$ cat config.mk
export PLATFORM = asap7
export DESIGN_NAME = tawas_axi_load
export DESIGN_NICKNAME = d
export VERILOG_FILES = /design/src/rtl/tawas_axi_load.sv
export SDC_FILE = /design/constraint.sdc
export NUM_CORES = 1
export LEC_CHECK = 0
export ABC_AREA = 1
export BUFFER_PORTS_ARGS = -buffer_cell BUFx2_ASAP7_75t_R
export CAP_MARGIN = 20
export CELL_PAD_IN_SITES_DETAIL_PLACEMENT = 1
export CELL_PAD_IN_SITES_GLOBAL_PLACEMENT = 1
export CORE_MARGIN = 2
export CORE_UTILIZATION = 25
export CORNER = TC
export DETAILED_ROUTE_END_ITERATION = 8
export PLACE_DENSITY_LB_ADDON = 0.1
export SLEW_MARGIN = 20
export SYNTH_ARGS = -nofsm -noshare
export SYNTH_HDL_FRONTEND = slang
export SYNTH_SLANG_ARGS = --single-unit
$ cat constraint.sdc
# times in ps, capacitances in fF
create_clock -name CLK -period 955 [get_ports CLK]
set_input_delay 143.25 -clock CLK [delete_from_list [all_inputs] [get_ports CLK]]
set_output_delay 143.25 -clock CLK [all_outputs]
set_load 2 [all_outputs]
$ cat src/rtl/tawas_axi_load.sv
// tawas_axi_load: per-slice AXI load-return engine feeding the register-file write port.
// Define TAWAS_AXI_LOAD_ERR_EN to add the sticky per-slice LD_ERR flag driven by RRESP.

module tawas_axi_load_slice (
    input  logic       CLK,
    input  logic       RST_N,
    input  logic       set,
    input  logic       clr,
    input  logic [2:0] set_sel,
    input  logic [1:0] set_size,
    input  logic       set_signed,
    input  logic [1:0] set_lane,
    output logic       busy,
    output logic [2:0] ctx_sel,
    output logic [1:0] ctx_size,
    output logic       ctx_signed,
    output logic [1:0] ctx_lane
);
    // set and clr never coincide: accept needs ~busy, a matched return needs busy
    always_ff @(posedge CLK) begin
        if (!RST_N) begin
            busy       <= 1'b0;
            ctx_sel    <= '0;
            ctx_size   <= '0;
            ctx_signed <= 1'b0;
            ctx_lane   <= '0;
        end else if (set) begin
            busy       <= 1'b1;
            ctx_sel    <= set_sel;
            ctx_size   <= set_size;
            ctx_signed <= set_signed;
            ctx_lane   <= set_lane;
        end else if (clr) begin
            busy       <= 1'b0;
        end
    end
endmodule

module tawas_axi_load #(
    parameter int AR_FIFO_DEPTH = 4,  // >= 4 so every slice's request always fits
    parameter int WB_REG        = 1
) (
    input  logic        CLK,
    input  logic        RST_N,
    input  logic        LD_REQ,
    input  logic [1:0]  LD_SLICE,
    input  logic [2:0]  LD_SEL,
    input  logic [31:0] LD_ADDR,
    input  logic [1:0]  LD_SIZE,
    input  logic        LD_SIGNED,
    output logic        LD_RDY,
    output logic [3:0]  LD_BUSY,
`ifdef TAWAS_AXI_LOAD_ERR_EN
    output logic [3:0]  LD_ERR,
`endif
    output logic        ARVALID,
    input  logic        ARREADY,
    output logic [31:0] ARADDR,
    output logic [1:0]  ARID,
    input  logic        RVALID,
    output logic        RREADY,
    input  logic [1:0]  RID,
    input  logic [31:0] RDATA,
    input  logic [1:0]  RRESP,
    output logic        AXI_LOAD_VLD,
    output logic [1:0]  AXI_LOAD_SLICE,
    output logic [2:0]  AXI_LOAD_SEL,
    output logic [31:0] AXI_LOAD
);
    localparam int PW = (AR_FIFO_DEPTH > 1) ? $clog2(AR_FIFO_DEPTH) : 1;
    localparam int CW = $clog2(AR_FIFO_DEPTH + 1);
    localparam logic [PW-1:0] LAST = PW'(AR_FIFO_DEPTH - 1);

    function automatic logic [PW-1:0] ptr_next(input logic [PW-1:0] p);
        return (p == LAST) ? '0 : p + 1'b1;
    endfunction

    function automatic logic [31:0] ld_extract(input logic [31:0] d, input logic [1:0] size,
                                               input logic sgn, input logic [1:0] lane);
        logic [7:0]  b;
        logic [15:0] h;
        b = d[{lane, 3'b000} +: 8];
        h = lane[1] ? d[31:16] : d[15:0];
        case (size)
            2'd0:    return {{24{sgn & b[7]}}, b};
            2'd1:    return {{16{sgn & h[15]}}, h};
            default: return d;
        endcase
    endfunction

    // ---------------- request accept / AR issue queue ----------------
    logic [AR_FIFO_DEPTH-1:0][31:0] ar_mem;  // {slice, addr[31:2]}
    logic [PW-1:0] wr_ptr, rd_ptr;
    logic [CW-1:0] ar_cnt;
    logic          ar_push, ar_pop;

    assign LD_RDY  = LD_REQ & ~LD_BUSY[LD_SLICE];
    assign ar_push = LD_RDY;
    assign ARVALID = (ar_cnt != '0);
    assign ar_pop  = ARVALID & ARREADY;
    assign ARID    = ar_mem[rd_ptr][31:30];
    assign ARADDR  = {ar_mem[rd_ptr][29:0], 2'b00};

    always_ff @(posedge CLK) begin
        if (ar_push)
            ar_mem[wr_ptr] <= {LD_SLICE, LD_ADDR[31:2]};
    end

    always_ff @(posedge CLK) begin
        if (!RST_N) begin
            wr_ptr <= '0;
            rd_ptr <= '0;
            ar_cnt <= '0;
        end else begin
            if (ar_push) wr_ptr <= ptr_next(wr_ptr);
            if (ar_pop)  rd_ptr <= ptr_next(rd_ptr);
            case ({ar_push, ar_pop})
                2'b10:   ar_cnt <= ar_cnt + 1'b1;
                2'b01:   ar_cnt <= ar_cnt - 1'b1;
                default: ;
            endcase
        end
    end

    // ---------------- per-slice context ----------------
    logic             rready_q;
    logic             r_hs, r_match;
    logic [3:0]       slot_set, slot_clr;
    logic [3:0][2:0]  ctx_sel;
    logic [3:0][1:0]  ctx_size, ctx_lane;
    logic [3:0]       ctx_signed;

    always_ff @(posedge CLK) begin
        if (!RST_N) rready_q <= 1'b0;
        else        rready_q <= 1'b1;
    end

    assign RREADY  = rready_q;
    assign r_hs    = RVALID & rready_q;
    assign r_match = r_hs & LD_BUSY[RID];

    genvar s;
    generate
        for (s = 0; s < 4; s++) begin : g_slice
            assign slot_set[s] = ar_push & (LD_SLICE == 2'(s));
            assign slot_clr[s] = r_match & (RID == 2'(s));
            tawas_axi_load_slice u_slice (
                .CLK        (CLK),
                .RST_N      (RST_N),
                .set        (slot_set[s]),
                .clr        (slot_clr[s]),
                .set_sel    (LD_SEL),
                .set_size   (LD_SIZE),
                .set_signed (LD_SIGNED),
                .set_lane   (LD_ADDR[1:0]),
                .busy       (LD_BUSY[s]),
                .ctx_sel    (ctx_sel[s]),
                .ctx_size   (ctx_size[s]),
                .ctx_signed (ctx_signed[s]),
                .ctx_lane   (ctx_lane[s])
            );
        end
    endgenerate

    // ---------------- return data path ----------------
    logic [31:0] r_ext, wb_data;

    assign r_ext = ld_extract(RDATA, ctx_size[RID], ctx_signed[RID], ctx_lane[RID]);

`ifdef TAWAS_AXI_LOAD_ERR_EN
    logic [3:0] err_q;

    // unmatched beats flag the slice too: they indicate a protocol fault upstream
    always_ff @(posedge CLK) begin
        if (!RST_N)
            err_q <= '0;
        else if (r_hs && (!LD_BUSY[RID] || RRESP != 2'b00))
            err_q[RID] <= 1'b1;
    end

    assign LD_ERR  = err_q;
    assign wb_data = (RRESP != 2'b00) ? 32'hDEADBEEF : r_ext;
`else
    logic unused_rresp;
    assign unused_rresp = ^RRESP;
    assign wb_data      = r_ext;
`endif

    // last writeback is held so the register-file port sees stable data between strobes
    logic [1:0]  wb_slice_q;
    logic [2:0]  wb_sel_q;
    logic [31:0] wb_data_q;

    always_ff @(posedge CLK) begin
        if (!RST_N) begin
            wb_slice_q <= '0;
            wb_sel_q   <= '0;
            wb_data_q  <= '0;
        end else if (r_match) begin
            wb_slice_q <= RID;
            wb_sel_q   <= ctx_sel[RID];
            wb_data_q  <= wb_data;
        end
    end

    generate
        if (WB_REG != 0) begin : g_wb_reg
            logic vld_q;
            always_ff @(posedge CLK) begin
                if (!RST_N) vld_q <= 1'b0;
                else        vld_q <= r_match;
            end
            assign AXI_LOAD_VLD   = vld_q;
            assign AXI_LOAD_SLICE = wb_slice_q;
            assign AXI_LOAD_SEL   = wb_sel_q;
            assign AXI_LOAD       = wb_data_q;
        end else begin : g_wb_comb
            assign AXI_LOAD_VLD   = r_match;
            assign AXI_LOAD_SLICE = r_match ? RID          : wb_slice_q;
            assign AXI_LOAD_SEL   = r_match ? ctx_sel[RID] : wb_sel_q;
            assign AXI_LOAD       = r_match ? wb_data      : wb_data_q;
        end
    endgenerate
endmodule

Word level (Yosys, flattened, before mapping)
Index checks and enable logic that the tools add are counted.
{ "word_totals": {"register_bits": 210, "wordCells": 109, "out_inout_bits": 79} }
{ "classes": {"n_eq_ne": 11, "bitwise": 15, "magnitude_cmp": 5, "reduce_logical": 10, "addsub": 4, "n_shift": 1, "n_mux": 31} }
{ "ops": {"columns": ["cell", "n"], "rows": [
  ["128-bit bitwise mux", 1],
  ["32-bit binary-select mux with 2-bit select", 1],
  ["32-bit demux with 2-bit select", 1],
  ["32-bit 2-to-1 mux", 2],
  ["32-bit case mux with 2 select lines", 1],
  ["32-bit by 6-bit variable part select with 8-bit output", 1],
  ["16-bit 2-to-1 mux", 1],
  ["1-bit bitwise AND", 14],
  ["2-bit equality test (second input constant)", 7],
  ["2-bit by 3-bit less-than comparator with 1-bit output (second input constant)", 4],
  ["1-bit 2-to-1 mux", 12],
  ["2-bit nonzero test", 5],
  ["2-bit binary-select mux with 2-bit select", 2],
  ["2-bit by 1-bit equality test with 1-bit output (second input constant)", 4],
  ["2-bit 2-to-1 mux", 4],
  ["1-bit binary-select mux with 2-bit select", 3],
  ["3-bit binary-select mux with 2-bit select", 1],
  ["2-bit logical NOT", 3],
  ["3-bit case mux with 2 select lines", 1],
  ["2-bit by 1-bit adder with 2-bit output (second input constant)", 2],
  ["3-bit by 1-bit adder with 3-bit output (second input constant)", 1],
  ["3-bit 2-to-1 mux", 1],
  ["3-bit nonzero test", 1],
  ["3-bit by 1-bit subtractor with 3-bit output (second input constant)", 1],
  ["3 further kinds", 3]
]} }

Logic depth before layout (Yosys ltp)
Gate-level depths: netlist of run 1.
{ "depth": {"ltp_word": 6, "mapped_depth": 12, "depth_no_buf": 10} }

Hierarchy
Synthesis of run 1 repeated with hierarchy kept, for this count alone.
{ "hier_totals": {"hier_cells": 1212, "hier_area_um2": 154.840} }
{ "by_module_without_submodules": {"columns": ["module", "cells_each", "instances", "seq_area_each_um2", "area_each_um2"], "rows": [
  ["tawas_axi_load", 1016, 1, 50.738, 125.271],
  ["tawas_axi_load_slice", 49, 4, 2.624, 7.392]
]} }

Worst setup path before layout of run 1
No wires, ideal clock.
{ "synth_timing": {"path_type": "in2reg", "startpoint": "in RID[0]", "endpoint": "reg wb_data_q[21] (netlist: AXI_LOAD[21])", "t_arrival_ps": 389.2, "path_slack_ps": 545.2, "path_stages": 11, "setup_time_ps": 20.6, "path_cell_list": "BUFx6f -> INVx5 -> NOR2x1 -> OAI21x1 -> NAND2x2 -> INVx3 -> OAI21x1 -> AOI21x1 -> AOI21x1 -> BUFx6f -> AOI21x1"} }
{ "synth_via": {"elab_chain_cells": 5} }
{ "synth_lines": {"columns": ["element", "line_no", "source"], "rows": [
  ["start: declaration", "62", "input logic [1:0] RID,"],
  ["2-bit binary-select mux with 2-bit select", "168", "assign r_ext = ld_extract(RDATA, ctx_size[RID], ctx_signed[RID], ctx_lane[RID]);"],
  ["2-bit 2-to-1 mux (implied by the code)", "168", null],
  ["32-bit by 6-bit variable part select with 8-bit output or 16-bit 2-to-1 mux (tied branches)", "82, 83", null],
  ["1-bit bitwise AND, on equally long branches", "85, 86", null],
  ["32-bit case mux with 2 select lines", "84", "case (size)"],
  ["end signal: assignment", "202", "wb_data_q <= wb_data;"],
  ["end: declaration", "192", "logic [31:0] wb_data_q;"]
]} }
Several ways; a longest one is shown, not always the timed one. The select of a mux whose other input is x is not followed.
A chain may end at the register's enable or synchronous reset.

Final worst setup path of run 1
{ "layout_timing": {"startpoint": "reg rd_ptr[0]", "endpoint": "out ARADDR[6]"} }
{ "layout_via": {"elab_chain_cells": 2} }
{ "layout_lines": {"columns": ["element", "line_no", "source"], "rows": [
  ["start: declaration", "93", "logic [PW-1:0] wr_ptr, rd_ptr;"],
  ["start signal: assignment", "116", "if (ar_pop) rd_ptr <= ptr_next(rd_ptr);"],
  ["32-bit binary-select mux with 2-bit select", "102", "assign ARADDR = {ar_mem[rd_ptr][29:0], 2'b00};"],
  ["32-bit 2-to-1 mux (implied by the code)", "102", null],
  ["end: declaration", "58", "output logic [31:0] ARADDR,"]
]} }
No other way between the ends. The select of a mux whose other input is x is not followed.

==> results_dict.tcl, run 1 <==
set metrics [dict create \
    vdd_drop_max_v 0.001477 \
    fmax_mhz 1964 \
    yosys.area.top_type "DFFHQNx1" \
    finalCritPeriodShare_pct 53.33 \
    combPwrFrac_pct 31.8 \
    finalSetupTns_ps 0 \
    track_usage_pct 5.697 \
    hold_viol_final 0 \
    leakage_uw 0.1364 \
    cts_root_buffer "BUFx8" \
    vias 9814 \
    fillers 3036 \
    antenna_cells 0 \
    finalSetupViolations 0 \
    final_core_util_pct 28.37 \
    p_sw_uw 289.7 \
    clock_sinks 210 \
    grt_pass1_wl_um 5697 \
    worst_path_most_repeated_cell "AO21x1" \
    drv_cap 0 \
    std_cell_rows 88 \
    critPathArrivalTime_ps 366 \
    die_width_um 28.10 \
    crit_type "reg -> out" \
    dpl.hpwl_um 2533 \
    yosysSeqAreaShare_pct 42.18 \
    start_kind "flop" \
    dieArea_sq_um 789.5 \
    grt_overflow_total 0 \
    core_sq_um 571.0 \
    tritoncts "done" \
    syn2layout_area_growth_pct 11.55 \
    path_cells "INVx2 -> BUFx3 -> AO21x1 -> AO21x1 -> NAND2x1 -> BUFx2" \
    grt_max_degree 69 \
    grt_pass1_vias 9537 \
    die_y_um 28.10 \
    netlist_instances 1141 \
    htree_levels 1 \
    place.gp.congestion 0.5297 \
    switching_share_pct 30.67 \
    crit_path_max_incr_delay_ps 60 \
    relSlewSlack_pct 28.31 \
    clock_skew_ps 6.850 \
    hold_class "reg -> reg" \
    synthTopCellsByArea "DFFHQNx1 42%, AO21x1 19%, NOR2x1 9.7%" \
    numPortBuffers 155 \
    cts_buffer_depth 3 \
    avgSynthCellArea_sq_um 0.1272 \
    ios 160 \
    wl_per_cell_um 2.687 \
    r2r-start "g_slice[2].u_slice.busy$_SDFFE_PN0P_" \
    power_density_mw_per_mm2 5832 \
    path_max_fanout 58 \
    synthDistinctLibCells 34 \
    power.clock.fraction_pct 23.9 \
    cts_resized 0 \
    min_period_ps 509.3 \
    drtIter0Drc 176 \
    holdBufCountCts 0 \
    drtPass1Iterations 4 \
    status "finished clean" \
    drc_errors 0 \
    ys_warn_count 1 \
    end_kind "primary output" \
    tightest_slew_ps 229.4 \
    min_from "g_slice[0].u_slice.ctx_size[1]$_SDFFE_PN0P_" \
    worstPathRequired_ps 812 \
    path_clk_slew_ps 16 \
    min_to "g_slice[0].u_slice.ctx_size[1]$_SDFFE_PN0P_" \
    timing.rr.end "ar_mem[59]$_DFFE_PP_" \
    reg2reg_depth 9 \
    synth.ff_latch_count 210 \
    postRouteAntennaNets 0 \
    layout.cells.most_common "AO21x1" \
    rsz0062_at_grt "no" \
    clk_latency_ps 82 \
    drive_gt1_share_pct 22.14 \
    final_cell_mix "313 x AO21x1, 209 x DFFHQNx1, 161 x NOR2x1" \
    final_nets 1324 \
    r2r_slack_ps 540 \
    netlist.area_leader.share_pct 42.18 \
    wl_um 3835 \
    cts_post_setup_buffers_inserted 0 \
    seq_power_share_pct 44.4 \
    viasPerCell 6.877 \
    start_util_pct 25.43 \
    numCtsBuffers 15 \
    p_int_uw 654.7 \
    netlist_area_sq_um 145.2 \
    slowest_stage "BUFx3" \
    slew_viol_final 0 \
    whs_path_depth 1 \
]
==> logic make-up (layout without fill, tap and decap cells) <==
kind of cell | Yosys count | in the layout | share of synthesized area, %
xor gates and xnor gates | 3 | 3 | 0.3314
other | 1 | 2 | 0.03013
AOI/OAI and AO/OA | 481 | 481 | 32.60
buffers and inverters | 168 | 277 | 7.572
DFF | 210 | 210 | 42.18
and+or+nand+nor | 278 | 278 | 17.29
==> registers in the layout (all words and copies together), names as in the netlist <==
name	count
AXI_LOAD_SEL	3
ar_mem	128
g_slice.u_slice.ctx_sel	12
wr_ptr	2
g_slice.u_slice.ctx_lane	8
g_slice.u_slice.busy	4
AXI_LOAD_SLICE	2
AXI_LOAD	32
ar_cnt	3
g_slice.u_slice.ctx_signed	4
RREADY	1
AXI_LOAD_VLD	1
rd_ptr	2
g_slice.u_slice.ctx_size	8
==> power groups by stage <==
stage / sequential [uW] / combinational (uW) / clock, uW
detailed placement: 428 / 305 / 0
CTS: 420 / 306 / 231
finish: 419 / 300 / 225
global route: 423 / 320 / 238
floorplan: 424 / 245 / 0
global placement: 428 / 304 / 0
==> critical path: cells and delay by family (launching register included) <==
| kind | cells | cell delay, ps |
|---|---|---|
| AND/OR/NAND/NOR | 1 | 17 |
| AO/OA/AOI/OAI | 2 | 71 |
| buffers and inverters | 3 | 106 |
| flip-flops | 1 | 60 |
==> cell usage after synthesis (all sizes together) <==
master / count
OR4: 1
AOI221: 1
AOI22: 3
DFFHQN: 210
AO21: 327
XOR2: 3
OA21: 21
TIELO: 1
OAI22: 2
AND3: 11
NOR2: 165
OR3: 3
NOR3: 1
AO22: 3
INV: 82
NAND2: 81
OA211: 16
AND2: 12
OR2: 1
OAI21: 13
NAND3: 3
AOI21: 85
AOI211: 10
BUF: 86
==> stage by stage <==
step           hold slack, ps  setup slack (ps)  cells  area, sq um  power [uW]
3_5_place_dp            57.93             403.4   1400        155.8       732.8
4_1_cts                 58.85             445.3   1425        161.7       956.9
6_report                58.10             445.7   1427        162.0       944.5
2_1_floorplan           56.06             545.2   1142        145.2       668.2
3_3_place_gp            58.13             402.9   1399        155.6       731.8
5_1_grt                 61.06             429.2   1427        162.0       982.1
==> layout make-up <==
| class | count | area (sq um) | area share (%) |
|---|---|---|---|
| Inverter | 82 | 3.762 | 2.323 |
| Sequential cell | 210 | 61.25 | 37.82 |
| Tie cell | 2 | 0.08748 | 0.05402 |
| Clock inverter | 1 | 0.07290 | 0.04501 |
| Multi-Input combinational cell | 762 | 72.91 | 45.02 |
| Timing Repair Buffer | 170 | 12.90 | 7.967 |
| Tap cell | 176 | 5.132 | 3.169 |
| Clock buffer | 24 | 5.832 | 3.601 |
==> metal layers <==
layer	wire [um]	part of all wire [%]	up-vias	global-route usage, %
M7	0	0	-	0
M6	0	0	0	0
M5	169	4.4	2	1.631
M4	257	6.7	112	2.102
M3	1637	43	321	10.31
M2	1770	46	5381	13.87
M1	-	-	3998	-
==> how the worst max path moves through the flow <==
| stage | start | endpoint | slack, ps | cells after the start |
|---|---|---|---|---|
| 3_5_place_dp | LD_SLICE[1] | ar_mem[70]$_DFFE_PP_ | 403 | 9 |
| 3_3_place_gp | LD_SLICE[1] | ar_mem[72]$_DFFE_PP_ | 403 | 9 |
| 5_1_grt | rd_ptr[0]$_SDFFE_PN0P_ | ARADDR[6] | 429 | 6 |
| 6_report | rd_ptr[0]$_SDFFE_PN0P_ | ARADDR[6] | 446 | 6 |
| 2_1_floorplan | RID[0] | AXI_LOAD[21]$_SDFFE_PN0P_ | 545 | 11 |
| 4_1_cts | rd_ptr[0]$_SDFFE_PN0P_ | ARADDR[6] | 445 | 6 |
Note: power is estimated with default switching activity, not from simulation.
==> run 2, diff against run 1 <==
==> constraint.sdc (replaced) <==
# times in ps, capacitances in fF
create_clock -name CLK -period 420 [get_ports CLK]
set_input_delay 63 -clock CLK [delete_from_list [all_inputs] [get_ports CLK]]
set_output_delay 63 -clock CLK [all_outputs]
set_load 2 [all_outputs]
==> run 2 against run 1 <==
Effect of this change:
- sequential share of layout area fell by 0.86 points
- via count increased by 1.1%
- die area is the same
- largest power group unchanged
- critical path depth did not move
- final cell count is 3.2% higher
- core utilization rose by 0.66 points
- combinational power grew 130%
- clock-buffer cell count down 3
- worst hold slack worse by 53 ps
- non-clock buffer count increased by 46
==> results_dict.tcl, run 2 (synthesis gave the netlist of run 1 again) <==
set metrics [dict create \
    layout.cells.most_common "AO21x1" \
    path_max_fanout 31 \
    grt_pass1_vias 9826 \
    power_density_mw_per_mm2 12900 \
    clock_skew_ps 8.263 \
    final_nets 1370 \
    numCtsBuffers 15 \
    fillers 3063 \
    drc_errors 0 \
    whs_ps 5.003 \
    finalSetupTns_ps 0 \
    numPortBuffers 155 \
    crit_type "reg -> out" \
    seq_power_share_pct 44.6 \
    core_sq_um 571.0 \
    drtIter0Drc 196 \
    std_cell_rows 88 \
    track_usage_pct 5.699 \
    crit_path_max_incr_delay_ps 67 \
    tightest_slew_ps 152.7 \
    vdd_drop_max_v 0.003172 \
    p_int_uw 1475 \
    start_util_pct 25.43 \
    viasPerCell 6.739 \
    die_y_um 28.10 \
    path_clk_slew_ps 15 \
    fmax_mhz 2634 \
    antenna_cells 0 \
    drv_cap 0 \
    slew_viol_final 0 \
    dpl.hpwl_um 2644 \
    finalNonFillerCells 1472 \
    critPathArrivalTime_ps 317 \
    drive_gt1_share_pct 24.92 \
    status "finished clean" \
    vias 9920 \
    syn2layout_area_growth_pct 14.15 \
    worstPathRequired_ps 357 \
    dieArea_sq_um 789.5 \
    regMostFlops "ar_mem" \
    grt_max_degree 65 \
    largest_reg_flops 128 \
    clock_sinks 210 \
    place_inst 1419 \
    min_period_ps 379.6 \
    hold_class "in -> reg" \
    relSlewSlack_pct 52.27 \
    worst_path_most_repeated_cell "AO21x1" \
    start_kind "flop" \
    combPwrFrac_pct 32.5 \
    die_width_um 28.10 \
    postRouteAntennaNets 0 \
    grt_pass1_wl_um 5735 \
    rsz0062_at_grt "no" \
    final_cell_mix "313 x AO21x1, 209 x DFFHQNx1, 184 x BUFx2" \
    clk_latency_ps 85 \
    wl_per_cell_um 2.601 \
    slowest_stage "DFFHQNx2" \
    path_cells "INVx2 -> BUFx3 -> AO21x1 -> AO21x1 -> NAND2x1 -> BUFx2" \
    drtPass1Iterations 4 \
    switching_share_pct 31.01 \
    power.clock.fraction_pct 22.9 \
    p_sw_uw 662.8 \
    cts_buffer_depth 3 \
    cts_root_buffer "BUFx8" \
    grt_overflow_total 0 \
    leakage_uw 0.1421 \
    wl_um 3828 \
    end_kind "primary output" \
    finalSetupViolations 0 \
    htree_levels 1 \
    place.gp.congestion 0.5299 \
    hold_viol_final 0 \
    finalCritPeriodShare_pct 90.38 \
    ios 160 \
    tritoncts "done" \
]
==> run 2: per-layer routing <==
metal | GRT usage, % | vias to the layer above | wire (um)
M1 | - | 4089 | -
M2 | 13.53 | 5421 | 1738
M3 | 10.87 | 297 | 1705
M4 | 1.913 | 113 | 247
M5 | 1.452 | 0 | 136
M6 | 0 | 0 | 0
M7 | 0 | - | 0
==> run 2: worst max-delay path: cells and delay by family, from the launching register on <==
| family | cells | cell delay [ps] |
|---|---|---|
| compound gates | 2 | 60 |
| simple gates | 1 | 15 |
| flops | 1 | 67 |
| buf+inv | 3 | 77 |
==> run 2: worst paths after layout <==
| check | from | endpoint | slack [ps] | depth (start not counted) |
|---|---|---|---|---|
| setup / recovery | rd_ptr[0]$_SDFFE_PN0P_ | ARADDR[6] | 40 | 6 |
| hold / removal | LD_ADDR[19] | ar_mem[49]$_DFFE_PP_ | 5 | 2 |
| setup reg to reg | g_slice[3].u_slice.busy$_SDFFE_PN0P_ | ar_mem[68]$_DFFE_PP_ | 91 | 7 |
| hold reg to reg | g_slice[3].u_slice.ctx_sel[1]$_SDFFE_PN0P_ | g_slice[3].u_slice.ctx_sel[1]$_SDFFE_PN0P_ | 58 | 1 |
==> run 2: repair_timing <==
item                                    CTS  global route
hold endpoints to repair                 46             4
hold buffers                             24             3
gates resized for setup                   0             1
setup buffers                             0             2
endpoints found under the setup margin    0             2
==> run 2: cell type report <==
type                    count  area [sq um]  area share (%)
repair buffers            216         17.00           10.26
well taps                 176         5.132           3.097
tie cells                   2       0.08748         0.05278
flip-flops and latches    210         61.25           36.96
clock inverters             3        0.3208          0.1935
multi-input cells         762         72.91           44.00
clock buffers              21         5.249           3.167
inverters                  82         3.776           2.279
==> run 2: metrics by stage <==
step,total power (uW),util (%),area (sq um),setup WS [ps]
floorplan,1519,-,145.2,90.46
global placement,1672,27.67,158.0,45.35
detailed placement,1674,27.67,158.0,42.40
CTS,2170,28.96,165.3,10.43
global route,2226,29.03,165.7,18.81
finish,2138,29.03,165.7,40.41
==> run 2: power by group through the flow <==
stage / sequential, uW / combinational [uW] / clock [uW]
final: 954 / 695 / 489
after global routing: 963 / 742 / 522
after CTS: 958 / 705 / 507
after detailed placement: 976 / 698 / 0
after global placement: 976 / 696 / 0
after floorplan: 963 / 556 / 0
